**config.mk**
```make
export PLATFORM = asap7
export DESIGN_NAME = arp_tx_flat
export DESIGN_NICKNAME = d
export VERILOG_FILES = /design/src/rtl/arp_tx_if.sv /design/src/rtl/arp_tx.sv /design/src/flat_wrapper.sv
export SDC_FILE = /design/constraint.sdc
export NUM_CORES = 1
export LEC_CHECK = 0
export BUFFER_PORTS_ARGS = -buffer_cell BUFx4_ASAP7_75t_R
export CAP_MARGIN = 10
export CORE_AREA = 1.5 1.5 17.6 17.8
export CORNER = WC
export CTS_BUF_LIST = BUFx2_ASAP7_75t_R BUFx4_ASAP7_75t_R BUFx8_ASAP7_75t_R
export CTS_CLUSTER_SIZE = 30
export DETAILED_ROUTE_END_ITERATION = 6
export DIE_AREA = 0 0 19.1 19.3
export GPL_TIMING_DRIVEN = 0
export PLACE_DENSITY = 0.78
export SYNTH_ARGS = -nofsm -noshare
export SYNTH_HDL_FRONTEND = slang
export SYNTH_SLANG_ARGS = --single-unit
```
**constraint.sdc**
```tcl
# times in ps, capacitances in fF
create_clock -name i_sys_clk -period 1150 [get_ports i_sys_clk]
set_input_delay 115 -clock i_sys_clk [delete_from_list [all_inputs] [get_ports i_sys_clk]]
set_output_delay 115 -clock i_sys_clk [all_outputs]
set_load 3 [all_outputs]
```
**src/rtl/arp_tx_if.sv**
```systemverilog
// Byte stream from the ARP generator to the MAC TX path,
// with the frame destination MAC riding alongside.
interface arp_tx_if;
  logic        tx_valid;
  logic        tx_ready;
  logic        tx_last;
  logic [7:0]  tx_data;
  logic [47:0] eth_dest_mac;

  modport master (
    output tx_valid, tx_data, tx_last, eth_dest_mac,
    input  tx_ready
  );

  modport slave (
    input  tx_valid, tx_data, tx_last, eth_dest_mac,
    output tx_ready
  );
endinterface

```
**src/rtl/arp_tx.sv**
```systemverilog
// ARP reply/request generator: streams 28-byte ARP payloads
// byte-serially, with a 1-deep slot for deferred requests.
module arp_tx #(
  parameter logic [47:0] LOCAL_MAC = 48'h00_0A_35_01_02_03,
  parameter logic [31:0] LOCAL_IP  = 32'hC0_A8_01_0A
) (
  input  logic        i_sys_clk,
  input  logic        i_rst,
  input  logic        i_reply_req,
  input  logic [31:0] i_reply_ip,
  input  logic [47:0] i_reply_mac,
  input  logic        i_request_req,
  input  logic [31:0] i_request_ip,
  arp_tx_if.master    tx,
  output logic        o_arp_tx_busy,
  output logic        o_req_dropped
);

  typedef enum logic {IDLE, SEND} state_t;

  state_t      state_q, state_d;
  logic [4:0]  cnt_q, cnt_d;
  logic        rep_q, rep_d;
  logic [31:0] ip_q, ip_d;
  logic [47:0] mac_q, mac_d;
  logic        pend_q, pend_d;
  logic [31:0] pip_q, pip_d;
  logic        valid_q, valid_d;
  logic        last_q, last_d;
  logic        busy_q, busy_d;
  logic        drop_q, drop_d;
  logic [7:0]  data_q, data_d;
  logic [47:0] dest_q, dest_d;

  logic        start;
  logic        s_rep;
  logic [31:0] s_ip;
  logic [47:0] s_mac;
  logic [4:0]  nxt;

  function automatic logic [7:0] arp_byte(
    input logic [4:0]  idx,
    input logic        rep,
    input logic [47:0] tha,
    input logic [31:0] tpa
  );
    logic [7:0] b;
    int k;
    k = int'(idx);
    b = 8'h00;
    unique case (1'b1)
      (k == 1):           b = 8'h01;
      (k == 2):           b = 8'h08;
      (k == 4):           b = 8'h06;
      (k == 5):           b = 8'h04;
      (k == 7):           b = rep ? 8'h02 : 8'h01;
      (k >= 8 && k < 14): b = LOCAL_MAC[8*(13-k) +: 8];
      (k >= 14 && k < 18): b = LOCAL_IP[8*(17-k) +: 8];
      (k >= 18 && k < 24): b = tha[8*(23-k) +: 8];
      (k >= 24 && k < 28): b = tpa[8*(27-k) +: 8];
      default:            b = 8'h00;
    endcase
    return b;
  endfunction

  assign nxt = cnt_q + 5'd1;

  always_comb begin
    state_d = state_q;
    cnt_d   = cnt_q;
    rep_d   = rep_q;
    ip_d    = ip_q;
    mac_d   = mac_q;
    pend_d  = pend_q;
    pip_d   = pip_q;
    valid_d = valid_q;
    last_d  = last_q;
    busy_d  = busy_q;
    data_d  = data_q;
    dest_d  = dest_q;
    drop_d  = 1'b0;
    start   = 1'b0;
    s_rep   = 1'b0;
    s_ip    = '0;
    s_mac   = '0;
    unique case (state_q)
      IDLE: begin
        if (i_reply_req) begin
          start = 1'b1;
          s_rep = 1'b1;
          s_ip  = i_reply_ip;
          s_mac = i_reply_mac;
          if (i_request_req) begin
            if (!pend_q) begin
              pend_d = 1'b1;
              pip_d  = i_request_ip;
            end else begin
              drop_d = 1'b1;
            end
          end
        end else if (pend_q) begin
          // Slot drains now; a fresh request can refill it at once
          start  = 1'b1;
          s_ip   = pip_q;
          pend_d = i_request_req;
          if (i_request_req) pip_d = i_request_ip;
        end else if (i_request_req) begin
          start = 1'b1;
          s_ip  = i_request_ip;
        end
      end
      SEND: begin
        if (i_reply_req) drop_d = 1'b1;
        if (i_request_req) begin
          if (!pend_q) begin
            pend_d = 1'b1;
            pip_d  = i_request_ip;
          end else begin
            drop_d = 1'b1;
          end
        end
        if (valid_q && tx.tx_ready) begin
          if (cnt_q == 5'd27) begin
            state_d = IDLE;
            cnt_d   = '0;
            valid_d = 1'b0;
            last_d  = 1'b0;
            busy_d  = 1'b0;
          end else begin
            cnt_d  = nxt;
            data_d = arp_byte(nxt, rep_q, mac_q, ip_q);
            last_d = (nxt == 5'd27);
          end
        end
      end
      default: state_d = IDLE;
    endcase
    if (start) begin
      state_d = SEND;
      cnt_d   = '0;
      rep_d   = s_rep;
      ip_d    = s_ip;
      mac_d   = s_mac;
      valid_d = 1'b1;
      busy_d  = 1'b1;
      last_d  = 1'b0;
      data_d  = 8'h00;
      dest_d  = s_rep ? s_mac : {48{1'b1}};
    end
  end

  always_ff @(posedge i_sys_clk or posedge i_rst) begin
    if (i_rst) begin
      state_q <= IDLE;
      cnt_q   <= '0;
      rep_q   <= 1'b0;
      ip_q    <= '0;
      mac_q   <= '0;
      pend_q  <= 1'b0;
      pip_q   <= '0;
      valid_q <= 1'b0;
      last_q  <= 1'b0;
      busy_q  <= 1'b0;
      drop_q  <= 1'b0;
      data_q  <= '0;
      dest_q  <= '0;
    end else begin
      state_q <= state_d;
      cnt_q   <= cnt_d;
      rep_q   <= rep_d;
      ip_q    <= ip_d;
      mac_q   <= mac_d;
      pend_q  <= pend_d;
      pip_q   <= pip_d;
      valid_q <= valid_d;
      last_q  <= last_d;
      busy_q  <= busy_d;
      drop_q  <= drop_d;
      data_q  <= data_d;
      dest_q  <= dest_d;
    end
  end

  assign tx.tx_valid     = valid_q;
  assign tx.tx_data      = data_q;
  assign tx.tx_last      = last_q;
  assign tx.eth_dest_mac = dest_q;
  assign o_arp_tx_busy   = busy_q;
  assign o_req_dropped   = drop_q;

endmodule
```
**src/flat_wrapper.sv**
```systemverilog
// flat-port wrapper written by rule: the top's interface ports become plain ports
module arp_tx_flat 
#(
  parameter logic [47:0] LOCAL_MAC = 48'h00_0A_35_01_02_03,
  parameter logic [31:0] LOCAL_IP  = 32'hC0_A8_01_0A
)
  (i_sys_clk, i_rst, i_reply_req, i_reply_ip, i_reply_mac, i_request_req, i_request_ip, o_arp_tx_busy, o_req_dropped, tx_tx_valid, tx_tx_data, tx_tx_last, tx_eth_dest_mac, tx_tx_ready);
  arp_tx_if tx_i ();
  input  logic i_sys_clk;
  input  logic i_rst;
  input  logic i_reply_req;
  input  logic [31:0] i_reply_ip;
  input  logic [47:0] i_reply_mac;
  input  logic i_request_req;
  input  logic [31:0] i_request_ip;
  output logic o_arp_tx_busy;
  output logic o_req_dropped;
  output wire logic [$bits(tx_i.tx_valid)-1:0] tx_tx_valid;
  output wire logic [$bits(tx_i.tx_data)-1:0] tx_tx_data;
  output wire logic [$bits(tx_i.tx_last)-1:0] tx_tx_last;
  output wire logic [$bits(tx_i.eth_dest_mac)-1:0] tx_eth_dest_mac;
  input wire logic [$bits(tx_i.tx_ready)-1:0] tx_tx_ready;
  assign tx_tx_valid = tx_i.tx_valid;
  assign tx_tx_data = tx_i.tx_data;
  assign tx_tx_last = tx_i.tx_last;
  assign tx_eth_dest_mac = tx_i.eth_dest_mac;
  assign tx_i.tx_ready = tx_tx_ready;
  arp_tx #(.LOCAL_MAC(LOCAL_MAC), .LOCAL_IP(LOCAL_IP)) u_core (.i_sys_clk(i_sys_clk), .i_rst(i_rst), .i_reply_req(i_reply_req), .i_reply_ip(i_reply_ip), .i_reply_mac(i_reply_mac), .i_request_req(i_request_req), .i_request_ip(i_request_ip), .tx(tx_i), .o_arp_tx_busy(o_arp_tx_busy), .o_req_dropped(o_req_dropped));
endmodule
```
==> impl_metrics.ini, run 1 <==
[drt]
post_drt_wl_per_cell_microns = 2.28
wl_microns = 3330
drt-initial-drc-count = 291
via_count = 10600
m4RoutedLength_microns = 412
drc = 0
drtPass1Iterations = 5
wl_m2_microns = 1130
dr_wl_m3_microns = 1640
final_antenna_net_count = 0
highest_layer = M5
via_per_inst = 7.26

[critical_path]
crit_type = flop to flop
worstSetupStartpoint = u_core.cnt_q[1]
crit_family = simple AND/OR/NAND/NOR gates
crit_buf_inv = 2
slowest_stage = DFFASRHQNx1
cpPeakStageDelay_ps = 119
cp.required_ps = 1238
startpoint_type = flop
critPathCaptureType = flop
crit_arrival_ps = 561
crit_fanout = 10
crit_top_cell = BUFx3
crit_chain = BUFx3 > BUFx3 > NAND3x1 > AND4x1 > AND3x1 > OA31x2
r2r_start = u_core.cnt_q[1]

[power_and_ir_drop]
powerDensity_nw_per_um2 = 2730
irDropWorstVdd_uv = 1260
finalPower_uw = 479
p_leak_uw = 1.72

[placement]
place_area_sq_um = 170
place.detailed.hpwl_microns = 2650
port_buffers = 175
place.gp.congestion = 0.600
place_inst = 1433

[clock_tree]
numClockSinks = 179
ctsHoldBuffers = 0
clock_tree.buffer_depth = 2
postCtsResizedCells = 0
cts_tree = built
clk_latency_ps = 121
cts_made_buffers = 17
clock-root-buffer = BUFx4
htree_levels = 4
postCtsSetupBuffers = 0
clk_pin_slew_ps = 29

[die]
die-area_sq_um = 369
io_pins = 177
die_h_microns = 19.3
die_w_microns = 19.1
start_util = 0.546
fp.coreArea_sq_um = 255
rows = 59

[synthesis]
yosysTopAreaCell = DFFASRHQNx1
synth_compound_area_frac = 0.279
synth_comb_area_leader = compound AO/OA/AOI/OAI gates
syn_area_sq_um = 140
netlist_instances = 957
synthTopCellsByArea = DFFASRHQNx1 (49%), BUFx2 (6.0%), OA22x2 (5.4%)
synth_top_area_frac = 0.486
synth-adder-area-share = 0.00188
synth_xor_xnor_area_share = 0.00230
ys_seq_area_frac = 0.486
synth-simple-area-share = 0.108
yosys_warnings = 1
ys_ff_latch = 179
ys_types = 39
syn_avg_cell_area_sq_um = 0.146

[sta]
fin_skew_ps = 9.21
timing.hold.ws_ps = 21.2
tns_ps = 0
hold_violations = 0
setup_viol = 0
post-route-period-util = 0.412
fmax_mhz = 2110
rsz0062_at_grt = false
worst_pin_slew_ps = 104
post-route-min-period_ps = 474
maxSlewViolCount = 0
max_slew_margin = 0.675

[finish]
antenna_cells = 0
fin_area_sq_um = 175
areaGrowthSynthToFinish_pct = 25.7
nets = 1451
finalNonFillerCells = 1464
fill_cells = 1361
drive_gt1_frac = 0.391
final_cell_mix = DFFASRHQNx1 (179), TIEHIx1 (179), BUFx4 (176), INVx1 (155), BUFx2 (115)

[min_path]
hp-class = input pin to async pin

[global_routing]
grt-ovfl-total = 0
grt_max_degree = 42
grtUsageTotal = 0.108
grt_pass1_wl_microns = 5110
grt_pass1_vias = 9729

[run_status]
status = completed

[run]
drv_cap = 0
-- path summary, 6_finish.rpt --
kind | endpoint | slack, ps | cells past startpoint
setup / recovery | u_core.tx.tx_data[1] | 676 | 6
hold reg to reg | u_core.ip_q[8] | 85 | 1
max in group asynchronous | u_core.mac_q[15] | 934 | 5
hold / removal | u_core.pip_q[29] | 21 | 2
min in group i_sys_clk | u_core.pip_q[2] | 38 | 2
setup reg to reg | u_core.tx.tx_data[1] | 676 | 6
-- logic make-up after synthesis --
group / after synthesis
AOI/OAI and AO/OA: 317
xor gates and xnor gates: 2
adders and majority gates: 2
buffers and inverters: 289
DFF: 179
other: 1
and+or+nand+nor: 167
-- cell type report --
class | count | area, sq um | area share
multi-input combinational | 488 | 54.5 | 0.311
sequential | 179 | 67.9 | 0.387
clock inverter | 13 | 2.26 | 0.0129
tap | 118 | 3.44 | 0.0196
tie | 179 | 7.83 | 0.0446
buffer | 131 | 10.2 | 0.0580
inverter | 158 | 6.98 | 0.0398
clock buffer | 18 | 2.97 | 0.0170
timing repair buffer | 180 | 19.4 | 0.111
-- layer usage --
layer  GRT usage  vias to the layer above
M7             0                        -
M6             0                        0
M5        0.0329                        0
M4        0.0283                      134
M3         0.224                      866
M2         0.244                     5793
M1             -                     3838
-- sequential cells by signal (all words and copies together) (netlist names) --
name                    count
u_core.tx.eth_dest_mac     48
u_core.pip_q               32
u_core.state_q              1
u_core.rep_q                1
u_core.o_req_dropped        1
u_core.tx.tx_valid          1
u_core.cnt_q                5
u_core.mac_q               48
u_core.ip_q                32
u_core.pend_q               1
u_core.tx.tx_last           1
u_core.tx.tx_data           8
-- metrics by stage --
step            util  worst slack, ps
6_report       0.687              676
5_1_grt        0.687              665
4_1_cts        0.687              683
3_5_place_dp   0.666              678
3_3_place_gp   0.660            -90.4
2_1_floorplan      -              174
-- cell usage after synthesis --
cell,number
BUFx3,12
AND5x1,2
OR3x2,1
TIEHIx1,1
DFFASRHQNx1,179
AO32x1,53
AND3x1,23
INVx2,2
AO21x1,29
OR2x2,10
NAND2x1,57
OA22x2,52
OAI21x1,18
XNOR2x2,1
OR3x1,16
AND4x1,7
NAND2x2,1
OR5x1,2
AO211x2,1
MAJx2,2
INVx1,156
BUFx6f,3
OAI22x1,1
AO22x1,24
AO31x2,1
OA211x2,27
AND2x2,13
OR4x1,5
BUFx4f,1
OA31x2,6
BUFx2,114
AO221x1,26
XOR2x2,1
NAND3x1,1
AOI22x1,6
BUFx12f,1
NOR2x1,29
AOI21x1,8
OA21x2,65
-- power breakdown --
group | switching [uW] | internal, uW
logic | 90.6 | 100
registers | 18.9 | 169
clock network | 55.2 | 43.9
(Power assumes the default switching activity.)
==> run 2, diff against run 1 <==
- clock period: 1150 -> 450 ps (I/O delays scaled with it)
==> run 2 against run 1 <==
Effect of this change:
- worst setup slack got worse by 670 ps
- global-route usage grew 1.0 points
- via count rose by 9.9%
- register-to-register slack worse by 670 ps
- utilization increased by 6.1 points
- clock-buffer cell count unchanged
- clock power rose to 2.6 times the previous value
- critical path type unchanged
- largest power group unchanged
- highest routed layer unchanged
==> impl_metrics.ini, run 2 (same netlist as run 1, synthesis figures left out) <==
[die]
start_util = 0.546
fp.coreArea_sq_um = 255
rows = 59
io_pins = 177
die_w_microns = 19.1
die_h_microns = 19.3
die-area_sq_um = 369

[finish]
finalNonFillerCells = 1678
final_cell_mix = BUFx2 (328), DFFASRHQNx1 (179), TIEHIx1 (179), BUFx4 (176), INVx1 (155)
nets = 1665
fill_cells = 1212
drive_gt1_frac = 0.475
fin_area_sq_um = 191
antenna_cells = 0
final_util = 0.747
final_common_cell = BUFx2
areaGrowthSynthToFinish_pct = 36.9

[sta]
finalWorstSetupSlack_ps = 6.68
max_slew_margin = 0.661
setup_viol = 0
fin_skew_ps = 8.91
maxSlewViolCount = 0
rsz0062_at_grt = true
post-route-period-util = 0.985
hold_violations = 0
post-route-min-period_ps = 443
worst_pin_slew_ps = 109
fmax_mhz = 2260

[power_and_ir_drop]
swShare = 0.345
switchingPower_uw = 433
irDropWorstVdd_uv = 3550
p_leak_uw = 1.93
p_comb_frac = 0.413
powerDensity_nw_per_um2 = 6570
p_int_uw = 820
power.share.clock = 0.204
seqPwrFrac = 0.383
finalPower_uw = 1250

[global_routing]
grt_pass1_wl_microns = 5600
grt-ovfl-total = 0
grt_max_degree = 57
grt_pass1_vias = 10500
grtUsageTotal = 0.118

[clock_tree]
numClockSinks = 179
htree_levels = 4
clk_latency_ps = 119
clock_tree.buffer_depth = 2
clock-root-buffer = BUFx4
clk_pin_slew_ps = 29
cts_tree = built
cts_made_buffers = 17

[critical_path]
crit_type = flop to flop
crit_arrival_ps = 532
startpoint_type = flop
cp.required_ps = 538
slowest_stage = DFFASRHQNx1
crit_buf_inv = 2
crit_chain = BUFx3 > BUFx3 > NAND3x1 > AND4x2 > AND3x1 > OA31x2
crit_family = simple AND/OR/NAND/NOR gates
critPathCaptureType = flop
crit_top_cell = BUFx3
crit_fanout = 10
cpPeakStageDelay_ps = 105

[placement]
place_area_sq_um = 170
pre_cts_slack_ps = -12.9
place.gp.congestion = 0.601
place_inst = 1431
port_buffers = 175
place.detailed.hpwl_microns = 2630

[drt]
wl_microns = 3660
drt-initial-drc-count = 371
drtPass1Iterations = 4
final_antenna_net_count = 0
post_drt_wl_per_cell_microns = 2.18
via_count = 11700
drc = 0
via_per_inst = 6.96

[run]
drv_cap = 0

[run_status]
status = completed

[min_path]
hp-class = input pin to flop
## run 2: changes by cell type in the layout (fill, tap and decap cells not counted), sizes merged
cell / previous run / this run
NAND2: 58 / 59
CKINVDC: 5 / 4
BUF: 329 / 542
INV: 166 / 167
## run 2: worst min-delay path, stage by stage
cell and delay (ps):
BUFx3 30, AND2x2 37, AO221x1 40
## run 2: layout make-up
class | instances | area [sq um] | share of cell area
sequential | 179 | 67.9 | 0.355
timing repair buffer | 393 | 34.9 | 0.183
buffer | 131 | 10.2 | 0.0535
tie | 179 | 7.83 | 0.0410
multi-input combinational | 489 | 54.6 | 0.286
clock buffer | 18 | 2.97 | 0.0156
clock inverter | 13 | 2.06 | 0.0108
tap | 118 | 3.44 | 0.0180
inverter | 158 | 7.04 | 0.0369
## run 2: timing repair
action / in CTS / in global routing
hold buffers: 198 / 13
pin swaps: 0 / 1
setup buffers: 1 / 3
setup endpoints to repair: 8 / 7
gates cloned: 0 / 1
endpoints found under the hold margin: 172 / 15
gates resized for setup: 1 / 3
## run 2: power by group through the flow
stage | Clock (uW) | Sequential [uW] | Combinational (uW)
floorplan | 0 | 481 | 371
global placement | 0 | 489 | 477
detailed placement | 0 | 488 | 484
CTS | 256 | 480 | 511
global route | 267 | 484 | 541
finish | 256 | 480 | 519
## run 2: per-layer routing
layer  track usage  vias to the layer above  routed length (microns)
M7               0                        -                        0
M6               0                        0                        0
M5          0.0295                        0                      148
M4          0.0304                      125                      487
M3           0.249                     1037                     1850
M2           0.269                     6257                     1170
M1               -                     4267                        -
## run 2: through the flow
step | setup TNS, ps | hold WS [ps]
6_report | 0 | 11.0
5_1_grt | -0.735 | 7.64
2_1_floorplan | 0 | 59.8
3_5_place_dp | -28.6 | 78.9
4_1_cts | 0 | 0.0117
3_3_place_gp | -69.8 | 84.9
## run 2: worst paths after layout
| check | end | slack, ps | from | depth (start not counted) |
|---|---|---|---|---|
| setup / recovery | u_core.tx.tx_data[1] | 7 | u_core.cnt_q[1] | 6 |
| hold / removal | u_core.ip_q[28] | 11 | i_reply_req | 3 |
| setup reg to reg | u_core.tx.tx_data[1] | 7 | u_core.cnt_q[1] | 6 |
| hold reg to reg | u_core.ip_q[14] | 87 | u_core.ip_q[14] | 1 |
| max in group asynchronous | u_core.mac_q[5] | 226 | i_rst | 7 |
| min in group asynchronous | u_core.mac_q[37] | 31 | i_rst | 5 |
==> run 3, diff against run 2 <==
- clock period: 450 -> 452 ps (I/O delays scaled with it)
==> run 3 against run 2 <==
Effect of this change:
- worst hold slack improved by 0.83 ps
- final cell count about the same
- routed wire length is essentially flat
- register-to-register slack gained 3 ps
- critical path depth did not move
- critical endpoint unchanged
- largest cell class unchanged
- largest power group unchanged
==> impl_metrics.ini, run 3 (same netlist as run 1, synthesis figures left out) <==
[run_status]
status = completed

[clock_tree]
clk_pin_slew_ps = 30
clock_tree.buffer_depth = 2
cts_made_buffers = 17
cts_tree = built
clock-root-buffer = BUFx4
numClockSinks = 179
htree_levels = 4
clk_latency_ps = 119

[finish]
finalNonFillerCells = 1677
seqCellArea_sq_um = 67.9
nets = 1664
antenna_cells = 0
drive_gt1_frac = 0.475
fin_area_sq_um = 191
final_common_cell = BUFx2
final_cell_mix = BUFx2 (329), DFFASRHQNx1 (179), TIEHIx1 (179), BUFx4 (176), INVx1 (155)
fill_cells = 1213
areaGrowthSynthToFinish_pct = 36.8
multiInputGateArea_sq_um = 54.6

[drt]
drt-initial-drc-count = 356
via_count = 11600
post_drt_wl_per_cell_microns = 2.18
wl_microns = 3660
dr_wl_m3_microns = 1850
drc = 0
final_antenna_net_count = 0
drtPass1Iterations = 4
m4RoutedLength_microns = 493
highest_layer = M5
wl_m2_microns = 1170
via_per_inst = 6.94

[run]
drv_cap = 0

[sta]
worst_pin_slew_ps = 106
max_slew_margin = 0.668
rsz0062_at_grt = false
maxSlewViolCount = 0
timing.hold.ws_ps = 11.9
post-route-period-util = 0.978
fin_skew_ps = 9.36
hold_violations = 0
fmax_mhz = 2260
post-route-min-period_ps = 442
setup_viol = 0

[critical_path]
slowest_stage = DFFASRHQNx1
cp.required_ps = 539
worst-r2r-setup-slack_ps = 10
crit_top_cell = BUFx3
startpoint_type = flop
crit_fanout = 10
crit_chain = BUFx3 > BUFx3 > NAND3x1 > AND4x2 > AND3x1 > OA31x2
crit_type = flop to flop
crit_arrival_ps = 529
critPathCaptureType = flop
cpPeakStageDelay_ps = 105

[min_path]
hp-class = input pin to flop

[global_routing]
grt_pass1_vias = 10600
grt-ovfl-total = 0
grt_max_degree = 57
grt_pass1_wl_microns = 5620
grtUsageTotal = 0.119

[placement]
place.gp.congestion = 0.601
place.detailed.hpwl_microns = 2630
place_area_sq_um = 170
port_buffers = 175
place_inst = 1431

[power_and_ir_drop]
irDropWorstVdd_uv = 3520
power.share.clock = 0.204
seqPwrFrac = 0.383
powerDensity_nw_per_um2 = 6540
p_comb_frac = 0.413
finalPower_uw = 1250
switchingPower_uw = 430
swShare = 0.345
p_leak_uw = 1.93
p_int_uw = 816

[die]
rows = 59
start_util = 0.546
fp.coreArea_sq_um = 255
die_h_microns = 19.3
die_w_microns = 19.1
io_pins = 177
die-area_sq_um = 369
## run 3: cell types whose count changed in the layout (fill, tap and decap cells not counted), sizes merged
| cell | delta |
|---|---|
| NAND2 | -1 |
## run 3: layout make-up
class | instances | share of cell area
inverters | 158 | 0.0369
clock buffers | 18 | 0.0156
flip-flops and latches | 179 | 0.356
tie cells | 179 | 0.0410
multi-input cells | 488 | 0.286
repair buffers | 393 | 0.183
clock inverters | 13 | 0.0108
plain buffers | 131 | 0.0533
well taps | 118 | 0.0180
## run 3: worst paths after layout
check                           depth (start not counted)            start              endpoint
worst max-delay path                                    6  u_core.cnt_q[1]  u_core.tx.tx_data[1]
worst min-delay path                                    3      i_reply_req       u_core.ip_q[28]
worst max register to register                          6  u_core.cnt_q[1]  u_core.tx.tx_data[1]
worst min register to register                          1  u_core.ip_q[14]       u_core.ip_q[14]
max in group asynchronous                               7            i_rst       u_core.mac_q[5]
min in group asynchronous                               5            i_rst      u_core.mac_q[37]
## run 3: power by group through the flow
stage	clock network (uW)	logic [uW]	registers, uW
global route	265	539	482
detailed placement	0	482	486
global placement	0	475	487
CTS	255	509	478
finish	254	516	478
floorplan	0	370	479
## run 3: per-layer routing
layer  track usage  vias up
M1               -     4264
M2           0.268     6246
M3           0.251     1011
M4          0.0304      119
M5          0.0295        0
M6               0        0
M7               0        -
## run 3: metrics by stage
step                worst slack, ps   util  TNS (ps)
detailed placement            -10.9  0.665     -22.1
global route                  0.134  0.747         0
floorplan                      31.7      -         0
CTS                            1.16  0.742         0
finish                         9.84  0.747         0
global placement              -9.17  0.660     -20.8
## run 3: worst max-delay path, delay by kind of cell (launching register included)
kind,cells,cell delay (ps)
AOI/OAI and AO/OA,1,43
buffers and inverters,2,103
DFF,1,105
and+or+nand+nor,3,157
## run 3: timing repair
action                                 4_1_cts  5_1_grt
hold buffers                               197       14
resized for setup                            0        2
pin swaps                                    0        1
setup buffers                                1        3
endpoints found under the hold margin      171       16
setup endpoints to repair                    5        6
